--- config.mk ---
export PLATFORM = ihp-sg13g2
export DESIGN_NAME = instr_fetch
export DESIGN_NICKNAME = d
export VERILOG_FILES = /design/src/rtl/instr_fetch.sv
export SDC_FILE = /design/constraint.sdc
export NUM_CORES = 1
export LEC_CHECK = 0
export BUFFER_PORTS_ARGS = -buffer_cell sg13g2_buf_2
export CAP_MARGIN = 20
export CORE_MARGIN = 22
export CORE_UTILIZATION = 40
export CTS_BUF_LIST = sg13g2_buf_4
export DETAILED_ROUTE_END_ITERATION = 6
export PLACE_DENSITY = 0.74
export SYNTH_ARGS = -nofsm -noshare
export SYNTH_HDL_FRONTEND = slang
export SYNTH_SLANG_ARGS = --single-unit
--- constraint.sdc ---
create_clock -name clk -period 3.2 [get_ports clk]
set_clock_uncertainty 0.1 [all_clocks]
set_input_delay 0.16 -clock clk [delete_from_list [all_inputs] [get_ports clk]]
set_output_delay 0.16 -clock clk [all_outputs]
set_load 0.005 [all_outputs]
--- src/rtl/instr_fetch.sv ---
// Fetch stage: owns PC and IR, handshakes with a variable-latency instruction memory,
// and selects the next PC from the decoder's branch/jump and the ALU zero flag.
module instr_fetch #(
  parameter logic [31:0] RESET_PC = 32'h0000_0000,
  parameter int unsigned TIMEOUT  = 16
) (
  input  logic        clk,
  input  logic        rst,
  output logic        imem_req,
  output logic [31:0] imem_addr,
  input  logic        imem_ack,
  input  logic [31:0] imem_rdata,
  input  logic        branch,
  input  logic        jump,
  input  logic        zero,
  input  logic        done,
  output logic [31:0] instr,
  output logic [5:0]  op,
  output logic        instr_valid,
  output logic [31:0] pc,
  output logic [31:0] pc_plus4,
  output logic        fetch_err
);

  localparam int unsigned CNT_W = (TIMEOUT > 1) ? $clog2(TIMEOUT) : 1;

  typedef enum logic [1:0] {IDLE, FETCH, EXEC, ERR} state_t;

  state_t             state, state_nx;
  logic [CNT_W-1:0]   cnt, cnt_nx;
  logic [31:0]        pc_nx, instr_nx, next_pc;
  logic               valid_nx, err_nx, req_nx;

  assign op        = instr[31:26];
  assign imem_addr = pc;
  assign pc_plus4  = pc + 32'd4;

  // Next PC: jump beats branch; branch offset is a sign-extended word offset
  always_comb begin
    next_pc = pc_plus4;
    if (jump)
      next_pc = {pc_plus4[31:28], instr[25:0], 2'b00};
    else if (branch && zero)
      next_pc = pc_plus4 + {{14{instr[15]}}, instr[15:0], 2'b00};
  end

  always_ff @(posedge clk or posedge rst) begin
    if (rst) begin
      state       <= IDLE;
      cnt         <= '0;
      pc          <= RESET_PC;
      instr       <= '0;
      instr_valid <= 1'b0;
      fetch_err   <= 1'b0;
      imem_req    <= 1'b0;
    end else begin
      state       <= state_nx;
      cnt         <= cnt_nx;
      pc          <= pc_nx;
      instr       <= instr_nx;
      instr_valid <= valid_nx;
      fetch_err   <= err_nx;
      imem_req    <= req_nx;
    end
  end

  // imem_req is registered, so it is set whenever the next state is FETCH
  always_comb begin
    state_nx = state;
    cnt_nx   = cnt;
    pc_nx    = pc;
    instr_nx = instr;
    valid_nx = instr_valid;
    err_nx   = fetch_err;
    req_nx   = 1'b0;
    case (state)
      IDLE: begin
        state_nx = FETCH;
        cnt_nx   = '0;
        req_nx   = 1'b1;
      end
      FETCH: begin
        if (imem_ack) begin
          instr_nx = imem_rdata;
          valid_nx = 1'b1;
          cnt_nx   = '0;
          state_nx = EXEC;
        end else if (cnt == CNT_W'(TIMEOUT - 1)) begin
          err_nx   = 1'b1;
          state_nx = ERR;
        end else begin
          cnt_nx   = cnt + CNT_W'(1);
          req_nx   = 1'b1;
        end
      end
      EXEC: begin
        if (done) begin
          pc_nx    = next_pc;
          valid_nx = 1'b0;
          state_nx = FETCH;
          req_nx   = 1'b1;
        end
      end
      ERR: begin
        valid_nx = 1'b0;
      end
      default: begin
        state_nx = IDLE;
      end
    endcase
  end

endmodule

==> parameters.txt, run 1 <==
Parameter                              Value

Clock network
  Clk root buf ... buf_4
  Maximum clock insertion buffer count ... 2
  Number of CTS-inserted buffers ... 17
  CTS tree ... done
  Htree depth ... 4
  Clock edge transition at the registers on the reported setup and hold paths ... approximately 0.050 ns
  Worst-Skew Late Latency ... 0.31 ns
  # clock sinks ... 71

Floorplan
  Vertical die dimension ... between 200 and 250 um
  Die ar. ... about 46000 um2
  Die span in x ... between 200 and 250 um
  Num ports ... ~180
  Initial cell density of the core ... 0.402
  Core Rows ... 45
  Number of tap cells inserted ... 0
  Core Region ... between 20000 and 30000 um2

Worst hold path
  Number of cells on the worst hold path ... 3
  Launch point of the worst hold path ... jump
  Hold endpoint ... imem_addr[23]
  Classification of the worst-slack hold path ... input pin to flop

Timing
  TNS Setup ... 0 ns
  Hold violation count in the final report ... 0
  Max-fanout violation count ... 1
  Unrepaired setup endpoints after global routing ... no
  Max-Slew Margin vs Limit ... 0.841
  Highest achievable clock rate ... 0.346 GHz
  Final Cycle Share ... 0.902
  Setup-failing EPs final ... 0
  Actual transition at the worst max-transition pin ... 0.400 ns
  Max-slew violations ... 0
  Hold slack ... between 0.04 and 0.05 ns
  Smallest setup slack after layout ... approximately 0.31 ns
  Clock period minus worst slack ... 2.89 ns

Critical path
  Family with the most delay on the worst path ... simple AND/OR/NAND/NOR gates
  Arrival time at the worst endpoint ... around 3 ns
  Register-to-register setup slack ... roughly 0.31 ns
  Crit. End Element ... flop
  Critical path buffers and inverters ... 2
  Category of the most critical setup path ... flop to flop
  Crit path cell chain ... buf_1 -> and4_1 -> buf_1 -> nand2_2 -> nor4_1 -> xor2_1 -> nand4_1 -> a21o_1 -> a221oi_1 -> mux2_1 -> or4_1 -> nand3_1
  Top fanout value on the critical path ... 8
  Source of the critical timing path ... imem_addr[2]
  Crit path required time ... 3.28 ns
  RR Startpoint ... imem_addr[2]
  Setup crit start kind ... flop
  Slowest Stage Delay on Critical Path ... roughly 0.34 ns
  R2R depth ... 12
  Terminus of the critical flop-to-flop path ... imem_addr[29]
  Library cell contributing the largest single delay on the critical path ... a221oi_1
  Critical path's most frequent cell ... buf_1

Placement
  Placement-stage worst setup slack ... ~0.28 ns
  Cell count after placement ... about 1000
  Final weighted congestion in routability-driven placement ... between 0.5 and 0.6
  Final HPWL from detailed placement ... about 24000 um
  # port buffers ... 169

Synth
  Dominant synthesized flop cell ... dfrbpq_1
  Register area share after synthesis ... 0.298
  Synthesized instance count ... around 870
  Syn avg cell area ... between 10 and 15 um2
  Syn. warnings ... 1
  Distinct cell type count of the synthesized netlist ... 39
  Cell area after synthesis ... between 10000 and 15000 um2
  Post-synthesis register bit count ... between 70 and 80

Finish
  Post-layout nets ... about 1.1k
  Final non-filler cell total ... 1065
  Synthesis-to-layout area growth ... 15.2%
  Area of the multi-input gates ... 6640 um2
  Count of inserted antenna diode cells ... 0
  Layout cell share with drive strength beyond 1 ... 0.190
  Flip-flop and latch area ... about 3500 um2
  Fill cell count ... 1790

Status
  Violated checks ... max-fanout violations
  Outcome ... finished, violations left

Global routing
  Maximum number of pins on one net before global-route repair ... 17
  Via count of the first global-routing pass ... 6516
  Gr ovfl total ... 0
  Total global-route track usage ... 0.0860
  First-pass GRT wire length ... 44900 um
  Number of antenna violations at the first check in global routing ... 0

Detailed routing
  First-pass DRT Iterations ... 5
  Number of antenna-violating nets in the routed design ... 0
  Via density per instance ... 6.24
  Number of design-rule violations left by the first detailed-router iteration ... between 400 and 500
  Count of unresolved DRC violations after routing ... 0
  Number of vias after detailed routing ... roughly 6.6k
  Post-DR wirelength/cell ... 28.4 um
  Wire length reported by the detailed router ... just over 30000 um

Power and ir drop
  Pwr dens ... 345 nW/um2
  Peak supply drop ... roughly 0.0057 V
  P_leak ... 1040 nW

Run
  Max_cap viols ... 0
[flip-flops by register name, summed over array words and instances (netlist names)]
register	flops
instr	32
imem_addr	30
cnt	4
state	2
fetch_err	1
imem_req	1
instr_valid	1
[worst min-delay path, stage by stage]
cell and delay, ns:
buf_2 0.10, nand3_1 0.05, nand4_1 0.10
[cell usage in the layout, fill, tap and decap left out, types with 19 or more instances in the layout]
cell type | netlist | routed
xnor2_1 | 32 | 32
nor2_1 | 53 | 53
buf_2 | 13 | 170
a21o_1 | 23 | 23
buf_1 | 89 | 88
a21oi_1 | 55 | 55
dfrbpq_1 | 71 | 71
a221oi_1 | 19 | 19
mux2_1 | 54 | 54
inv_1 | 47 | 56
o21ai_1 | 81 | 81
nor3_1 | 26 | 26
nand3_1 | 38 | 38
nand4_1 | 21 | 21
a22oi_1 | 25 | 25
dlygate4sd3_1 | 0 | 35
nand2_1 | 75 | 75
[worst max-delay path by stage]
stage                               end  cells after the start  slack (ns)
final                     imem_addr[29]                     12        0.31
after global routing      imem_addr[31]                     12        0.07
after CTS                  pc_plus4[31]                     12        0.20
after detailed placement  imem_addr[26]                     13        0.28
after global placement    imem_addr[20]                     13        0.34
after floorplan           imem_addr[29]                     17        0.84
[through the flow]
| stage | power [mW] | utilization | cell area (um2) |
|---|---|---|---|
| 2_1_floorplan | 3.50 | - | 11700 |
| 4_1_cts | 4.66 | 0.462 | 13400 |
| 6_report | 4.65 | 0.464 | 13500 |
| 5_1_grt | 4.99 | 0.464 | 13500 |
| 3_3_place_gp | 4.16 | 0.432 | 12600 |
| 3_5_place_dp | 4.19 | 0.432 | 12600 |
[logic make-up after synthesis]
family                 count (synthesis)  share of synthesized area
AO/OA/AOI/OAI                        204                      0.179
buffers and inverters                176                      0.134
multiplexers                          56                     0.0872
flip-flops                            71                      0.298
other                                  1                   0.000621
AND/OR/NAND/NOR                      321                      0.253
XOR/XNOR                              40                     0.0497
[cell usage after synthesis (8+ instances only)]
library cell,n,area share
nand2b_1,13,0.010
a22oi_1,25,0.023
and3_1,13,0.014
a221oi_1,19,0.024
nor2_1,53,0.033
or2_1,12,0.0093
buf_2,13,0.010
o21ai_1,81,0.063
mux2_1,54,0.084
buf_4,13,0.016
a21o_1,23,0.025
xnor2_1,32,0.040
xor2_1,8,0.0099
and2_1,15,0.012
nor4_1,13,0.012
nor2b_1,11,0.0085
nand2_1,75,0.047
a21oi_1,55,0.043
nand3_1,38,0.029
dfrbpq_1,71,0.30
nand4_1,21,0.020
nor3_1,26,0.020
inv_1,47,0.022
buf_8,11,0.022
buf_1,89,0.055
[routing by layer]
| metal | GRT usage | wire length [um] | vias to the layer above |
|---|---|---|---|
| Metal5 | 0 | 0 | - |
| Metal2 | 0.209 | 15100 | 3003 |
| Metal4 | 0.00215 | 1180 | 0 |
| Metal3 | 0.141 | 13900 | 223 |
| Metal1 | - | - | 3420 |
[final cells by class]
| type | count | area share |
|---|---|---|
| flip-flops and latches | 71 | 0.258 |
| repair buffers | 293 | 0.204 |
| inverters | 48 | 0.0195 |
| multi-input cells | 621 | 0.493 |
| tie cells | 6 | 0.00323 |
| clock buffers | 17 | 0.0183 |
| clock inverters | 9 | 0.00364 |
[where the power goes]
part / switching (mW) / internal [mW] / total, mW
logic: 1.22 / 1.04 / 2.26
clock network: 0.236 / 0.202 / 0.439
registers: 0.280 / 1.66 / 1.94
[repair_timing]
action / CTS / global route
hold buffers: 35 / 0
endpoints found under the hold margin: 34 / 0
endpoints found under the setup margin: 0 / 2
resized for setup: 0 / 0
setup buffers: 0 / 5
Note: power is estimated with default switching activity, not from simulation.
==> run 2, diff against run 1 <==
--- a/config.mk
+++ b/config.mk
@@ -5,13 +5,14 @@
 export SDC_FILE = /design/constraint.sdc
 export NUM_CORES = 1
 export LEC_CHECK = 0
+export ABC_AREA = 1
 export BUFFER_PORTS_ARGS = -buffer_cell sg13g2_buf_2
 export CAP_MARGIN = 20
 export CORE_MARGIN = 22
 export CORE_UTILIZATION = 40
 export CTS_BUF_LIST = sg13g2_buf_4
 export DETAILED_ROUTE_END_ITERATION = 6
-export PLACE_DENSITY = 0.74
+export PLACE_DENSITY = 0.76
 export SYNTH_ARGS = -nofsm -noshare
 export SYNTH_HDL_FRONTEND = slang
 export SYNTH_SLANG_ARGS = --single-unit
==> parameters.txt, run 2 <==
Parameter                              Value

Status
  Outcome ... finished, violations left (unchanged)
  Violated checks ... max-fanout violations (unchanged)

Finish
  Count of inserted antenna diode cells ... 0 (unchanged)
  Largest register FFs ... 32 (unchanged)
  Post-layout nets ... 985 (was 1097)
  Most common library cell in the layout ignoring fill and taps ... buf_2 (unchanged)
  Most flops, register ... instr (unchanged)
  Final cell area excluding filler cells ... 11600 um2 (was 13500 um2)
  Synthesis-to-layout area growth ... 28.7% (was 15.2%)
  Fill cell count ... 1301 (was 1790)
  Utilization of the core after routing ... 0.525 (was 0.464)
  Layout cell share with drive strength beyond 1 ... 0.248 (was 0.190)
  Most frequent cells in the layout ... buf_2, nand2_1, inv_1 (was buf_2, buf_1, o21ai_1)
  Final non-filler cell total ... 953 (was 1065)

Clock network
  Worst-Skew Late Latency ... 0.30 ns (was 0.31 ns)
  CTS tree ... done (unchanged)
  Maximum clock insertion buffer count ... 2 (unchanged)
  Htree depth ... 4 (unchanged)
  # clock sinks ... 71 (unchanged)
  Clk root buf ... buf_4 (unchanged)
  Number of CTS-inserted buffers ... 17 (unchanged)
  Clock edge transition at the registers on the reported setup and hold paths ... 0.05 ns (about the same)

Detailed routing
  Number of design-rule violations left by the first detailed-router iteration ... 296 (was 475)
  Number of antenna-violating nets in the routed design ... 0 (unchanged)
  Wire length reported by the detailed router ... 24200 um (was 30200 um)
  First-pass DRT Iterations ... 4 (was 5)
  Post-DR wirelength/cell ... 25.4 um (was 28.4 um)
  Via density per instance ... 5.43 (was 6.24)
  Count of unresolved DRC violations after routing ... 0 (unchanged)
  Number of vias after detailed routing ... 5175 (was 6646)

Timing
  Setup-failing EPs final ... 0 (unchanged)
  Max-Slew Margin vs Limit ... 0.868 (was 0.841)
  Final Cycle Share ... 0.998 (was 0.902)
  Actual transition at the worst max-transition pin ... 0.332 ns (was 0.400 ns)
  Clock period minus worst slack ... 3.19 ns (was 2.89 ns)
  TNS Setup ... 0 ns (unchanged)
  Unrepaired setup endpoints after global routing ... yes (was no)
  Max-slew violations ... 0 (unchanged)
  Highest achievable clock rate ... 0.313 GHz (was 0.346 GHz)
  Hold slack ... 0.0539 ns (was 0.0486 ns)
  Hold violation count in the final report ... 0 (unchanged)
  Smallest setup slack after layout ... 0.00606 ns (was 0.312 ns)
  Max-fanout violation count ... 1 (unchanged)

Synth
  Count leader, synth ... nand2_1 (was buf_1)
  Syn. warnings ... 1 (unchanged)
  Xor-xnor portion of the synthesized cell area ... 0.0660 (was 0.0497)
  Dominant synthesized flop cell ... dfrbpq_1 (unchanged)
  Compound-Gate Fraction of Synth Area ... 0.131 (was 0.179)
  Post-synthesis register bit count ... 71 (unchanged)
  Register area share after synthesis ... 0.386 (was 0.298)
  Cell type contributing the most total cell area after synthesis ... dfrbpq_1 (unchanged)
  Synth top area share ... 0.386 (was 0.298)
  Syn avg cell area ... 12.9 um2 (was 13.5 um2)
  Top cells by instance count after synthesis ... nand2_1, inv_1, nor2_1 (was buf_1, o21ai_1, nand2_1)
  Largest cells by area after synthesis ... dfrbpq_1, nand2_1, nor2_1 (was dfrbpq_1, mux2_1, o21ai_1)
  Multiplexer fraction of the synthesized cell area ... 0.0362 (was 0.0872)
  Combinational family with the most area after synthesis ... simple AND/OR/NAND/NOR gates (unchanged)
  Synthesized instance count ... 698 (was 869)
  Distinct cell type count of the synthesized netlist ... 30 (was 39)
  Cell area after synthesis ... 9010 um2 (was 11700 um2)
  Fraction of the mapped netlist area in simple logic gates ... 0.265 (was 0.253)

Global routing
  Via count of the first global-routing pass ... 5139 (was 6516)
  First-pass GRT wire length ... 35500 um (was 44900 um)
  Maximum number of pins on one net before global-route repair ... 17 (unchanged)
  Number of antenna violations at the first check in global routing ... 0 (unchanged)
  Total global-route track usage ... 0.0846 (was 0.0860)
  Gr ovfl total ... 0 (unchanged)

Power and ir drop
  Sequential group share of total power ... 0.397 (was 0.418)
  Internal power consumption ... 3.12 mW (was 2.90 mW)
  Peak supply drop ... 0.00875 V (was 0.00574 V)
  Switching power of the nets ... 1.89 mW (was 1.74 mW)
  Comb power frac ... 0.517 (was 0.487)
  Total chip power ... 5.01 mW (was 4.65 mW)
  Fraction of power spent switching nets ... 0.377 (was 0.375)
  P_leak ... 721 nW (was 1040 nW)
  Pwr dens ... 432 nW/um2 (was 345 nW/um2)
  Clock network fraction of total power ... 0.086 (was 0.094)

Placement
  # port buffers ... 169 (unchanged)
  Placement-stage worst setup slack ... -0.0499 ns (was 0.282 ns)
  Final weighted congestion in routability-driven placement ... 0.587 (was 0.572)
  Area of placed instances ... 10400 um2 (was 12600 um2)
  Cell count after placement ... 854 (was 999)
  Final HPWL from detailed placement ... 18800 um (was 24200 um)

Critical path
  Family with the most delay on the worst path ... simple AND/OR/NAND/NOR gates (unchanged)
  Register-to-register setup slack ... 0.006 ns (was 0.31 ns)
  R2R depth ... 31 (was 12)
  Top fanout value on the critical path ... 5 (was 8)
  Category of the most critical setup path ... flop to flop (unchanged)
  Setup crit start kind ... flop (unchanged)
  Crit path required time ... 3.27 ns (was 3.28 ns)
  Terminus of the critical flop-to-flop path ... imem_addr[31] (was imem_addr[29])
  Critical path buffers and inverters ... 1 (was 2)
  Critical path's most frequent cell ... nand2_2 (was buf_1)
  Crit. End Element ... flop (unchanged)
  Slowest Stage Delay on Critical Path ... 0.20 ns (was 0.34 ns)
  Arrival time at the worst endpoint ... 3.27 ns (was 2.97 ns)
  RR Startpoint ... imem_addr[2] (unchanged)
  Library cell contributing the largest single delay on the critical path ... dfrbpq_1 (was a221oi_1)

Worst hold path
  Number of cells on the worst hold path ... 4 (was 3)
  Hold endpoint ... instr_valid (was imem_addr[23])
  Classification of the worst-slack hold path ... input pin to flop (unchanged)
  Launch point of the worst hold path ... done (was jump)

Floorplan
  Core Region ... 22100 um2 (was 29100 um2)
  Die span in x ... 194 um (was 215 um)
  Die ar. ... 37700 um2 (was 46200 um2)
  Initial cell density of the core ... 0.408 (was 0.402)
  Number of tap cells inserted ... 0 (unchanged)
  Vertical die dimension ... 194 um (was 215 um)
  Core Rows ... 39 (was 45)
  Num ports ... 176 (unchanged)

Run
  Max_cap viols ... 0 (unchanged)
## run 2: layout make-up
class / count / area (um2) / share of cell area
repair buffers: 289 / 2730 / 0.235
multi-input cells: 470 / 4560 / 0.393
flip-flops and latches: 71 / 3480 / 0.300
inverters: 91 / 499 / 0.0430
tie cells: 6 / 43.5 / 0.00375
clock buffers: 17 / 247 / 0.0213
clock inverters: 9 / 49.0 / 0.00422
## run 2: how the worst max path moves through the flow
stage                     slack, ns  cells past startpoint            end          from
after floorplan                0.16                     32  imem_addr[31]  imem_addr[2]
after global placement         0.13                     31  imem_addr[31]  imem_addr[4]
after detailed placement      -0.05                     31  imem_addr[31]  imem_addr[5]
after CTS                    0.0001                     31  imem_addr[31]  imem_addr[4]
after global routing          -0.22                     30  imem_addr[31]  imem_addr[2]
final                         0.006                     31  imem_addr[31]  imem_addr[2]
## run 2: layer usage
layer | vias to the layer above | track usage | wire length [um]
Metal1 | 2763 | - | -
Metal2 | 2296 | 0.205 | 12400
Metal3 | 114 | 0.141 | 11200
Metal4 | 2 | 0 | 623
Metal5 | - | 0 | 3
## run 2: power groups by stage
stage	combinational, mW	clock, mW	sequential, mW
final	2.59	0.430	1.99
after detailed placement	2.42	0	2.01
after global placement	2.39	0	2.00
after CTS	2.46	0.440	2.00
after floorplan	1.58	0	1.95
after global routing	2.89	0.476	2.04
## run 2: worst register-to-register path, delay by kind of cell (launching register included)
kind          cells  stage delay (ns)
simple gates     28             2.37
buf+inv           1             0.08
xor+xnor          2             0.33
flops             1             0.20
## run 2: cell families after synthesis
group	after synthesis
AOI/OAI and AO/OA	121
xor gates and xnor gates	41
buffers and inverters	156
DFF	71
muxes	18
other	1
and+or+nand+nor	290
## run 2: repair_timing
action	CTS	global route
endpoints found under the setup margin	4	13
setup buffers	5	35
resized for setup	1	24
pin swaps	3	30
hold buffers	33	0
endpoints found under the hold margin	33	0
gates cloned	0	0
==> run 3, diff against run 2 <==
--- a/config.mk
+++ b/config.mk
@@ -8,7 +8,7 @@
 export ABC_AREA = 1
 export BUFFER_PORTS_ARGS = -buffer_cell sg13g2_buf_2
 export CAP_MARGIN = 20
-export CORE_MARGIN = 22
+export CORE_MARGIN = 30
 export CORE_UTILIZATION = 40
 export CTS_BUF_LIST = sg13g2_buf_4
 export DETAILED_ROUTE_END_ITERATION = 6
@@ -16,3 +16,4 @@
 export SYNTH_ARGS = -nofsm -noshare
 export SYNTH_HDL_FRONTEND = slang
 export SYNTH_SLANG_ARGS = --single-unit
+export TNS_END_PERCENT = 5
==> parameters.txt, run 3 (same netlist as run 2, synthesis figures left out) <==
Parameter                              Value

Clock network
  Worst-Skew Late Latency ... 0.28 ns (was 0.30 ns)
  CTS tree ... done (unchanged)
  Clk root buf ... buf_4 (unchanged)
  Maximum clock insertion buffer count ... 2 (unchanged)
  Htree depth ... 4 (unchanged)
  Number of CTS-inserted buffers ... 17 (unchanged)
  # clock sinks ... 71 (unchanged)
  Clock edge transition at the registers on the reported setup and hold paths ... 0.04 ns (was 0.05 ns)

Run
  Max_cap viols ... 0 (unchanged)

Global routing
  Gr ovfl total ... 0 (unchanged)
  Maximum number of pins on one net before global-route repair ... 17 (unchanged)
  Total global-route track usage ... 0.0731 (was 0.0846)
  Via count of the first global-routing pass ... 5103 (was 5139)
  Number of antenna violations at the first check in global routing ... 0 (unchanged)
  First-pass GRT wire length ... 36500 um (was 35500 um)

Placement
  Cell count after placement ... 849 (was 854)
  # port buffers ... 169 (unchanged)
  Final weighted congestion in routability-driven placement ... 0.571 (was 0.587)
  Final HPWL from detailed placement ... 20100 um (was 18800 um)
  Placement-stage worst setup slack ... -0.0864 ns (was -0.0499 ns)

Finish
  Most flops, register ... instr (unchanged)
  Layout cell share with drive strength beyond 1 ... 0.234 (was 0.248)
  Area of the multi-input gates ... 4510 um2 (was 4560 um2)
  Final non-filler cell total ... 929 (was 953)
  Fill cell count ... 1339 (was 1301)
  Most common library cell in the layout ignoring fill and taps ... buf_2 (unchanged)
  Synthesis-to-layout area growth ... 26.0% (was 28.7%)
  Count of inserted antenna diode cells ... 0 (unchanged)
  Flip-flop and latch area ... 3480 um2 (unchanged)
  Post-layout nets ... 961 (was 985)
  Most frequent cells in the layout ... buf_2, nand2_1, inv_1 (unchanged)
  Utilization of the core after routing ... 0.514 (was 0.525)
  Largest register FFs ... 32 (unchanged)

Timing
  Max-fanout violation count ... 1 (unchanged)
  Hold slack ... 0.0677 ns (was 0.0539 ns)
  Smallest setup slack after layout ... -0.0536 ns (was 0.00606 ns)
  Max-Slew Margin vs Limit ... 0.866 (was 0.868)
  Highest achievable clock rate ... 0.307 GHz (was 0.313 GHz)
  Hold violation count in the final report ... 0 (unchanged)
  Clock period minus worst slack ... 3.25 ns (was 3.19 ns)
  Unrepaired setup endpoints after global routing ... yes (unchanged)
  Max-slew violations ... 0 (unchanged)
  Setup-failing EPs final ... 3 (was 0)
  Final Cycle Share ... 1.02 (was 0.998)
  Actual transition at the worst max-transition pin ... 0.337 ns (was 0.332 ns)

Detailed routing
  Post-DR wirelength/cell ... 26.9 um (was 25.4 um)
  First-pass DRT Iterations ... 4 (unchanged)
  Number of antenna-violating nets in the routed design ... 0 (unchanged)
  Number of design-rule violations left by the first detailed-router iteration ... 208 (was 296)
  Number of vias after detailed routing ... 5170 (was 5175)
  Count of unresolved DRC violations after routing ... 0 (unchanged)
  Via density per instance ... 5.57 (was 5.43)
  Wire length reported by the detailed router ... 25000 um (was 24200 um)

Critical path
  Critical path's most frequent cell ... nand2_2 (unchanged)
  Setup crit start kind ... flop (unchanged)
  Top fanout value on the critical path ... 4 (was 5)
  Crit path required time ... 3.25 ns (was 3.27 ns)
  Slowest Stage Delay on Critical Path ... 0.19 ns (was 0.20 ns)
  Crit. End Element ... flop (unchanged)
  Arrival time at the worst endpoint ... 3.31 ns (was 3.27 ns)
  Category of the most critical setup path ... flop to flop (unchanged)
  Library cell contributing the largest single delay on the critical path ... dfrbpq_1 (unchanged)

Worst hold path
  Classification of the worst-slack hold path ... input pin to flop (unchanged)

Power and ir drop
  Peak supply drop ... 0.00707 V (was 0.00875 V)
  Pwr dens ... 434 nW/um2 (was 432 nW/um2)
  Total chip power ... 4.93 mW (was 5.01 mW)
  P_leak ... 726 nW (was 721 nW)

Floorplan
  Die ar. ... 44100 um2 (was 37700 um2)
  Num ports ... 176 (unchanged)
  Vertical die dimension ... 210 um (was 194 um)
  Die span in x ... 210 um (was 194 um)
  Core Region ... 22100 um2 (unchanged)
  Core Rows ... 39 (unchanged)
  Initial cell density of the core ... 0.408 (unchanged)
  Number of tap cells inserted ... 0 (unchanged)

Status
  Violated checks ... max-fanout violations, negative setup slack (was max-fanout violations)
  Outcome ... finished, violations left (unchanged)
run 3: power by group:
part | switching [mW] | total (mW) | internal [mW]
Sequential | 0.242 | 1.98 | 1.74
Combinational | 1.40 | 2.52 | 1.12
Clock | 0.226 | 0.428 | 0.202
run 3: final timing paths:
| check | startpoint | end | slack [ns] | cells after the start |
|---|---|---|---|---|
| worst max-delay path | imem_addr[2] | imem_addr[29] | -0.05 | 29 |
| min in group asynchronous | rst | instr[12] | 0.11 | 2 |
| worst min-delay path | done | instr_valid | 0.07 | 4 |
| worst max register to register | imem_addr[2] | imem_addr[29] | -0.05 | 29 |
| max in group asynchronous | rst | imem_addr[20] | 2.11 | 5 |
| worst min register to register | fetch_err | fetch_err | 0.19 | 1 |
run 3: layout make-up:
class,instances,area share
Timing Repair Buffer,265,0.223
Tie cell,6,0.00384
Clock inverter,9,0.00431
Clock buffer,17,0.0217
Multi-Input combinational cell,470,0.397
Sequential cell,71,0.306
Inverter,91,0.0438
run 3: worst max-delay path, delay by kind of cell, from the launching register on:
kind            cells  cell delay [ns]
compound gates      2             0.11
xor+xnor            3             0.44
flops               1             0.19
simple gates       23             2.19
buf+inv             1             0.09
run 3: repair_timing:
action | CTS | global route
setup endpoints to repair | 5 | 13
setup buffers | 3 | 18
resized for setup | 0 | 4
cloned | 0 | 0
hold endpoints to repair | 33 | 0
pin swaps | 0 | 16
hold buffers | 33 | 0
run 3: stage by stage:
stage | setup TNS (ns) | instance area (um2)
CTS | -0.294 | 11200
floorplan | 0 | 9050
global route | -2.60 | 11400
detailed placement | -0.176 | 10400
finish | -0.0957 | 11400
global placement | 0 | 10400
run 3: metal layers:
layer   track usage  up-vias  part of all wire  wire length, um
Metal5            0        -            0.0034               86
Metal4     0.000980        8             0.032              801
Metal3        0.123      129              0.46            11400
Metal2        0.173     2327              0.51            12700
Metal1            -     2706                 -                -
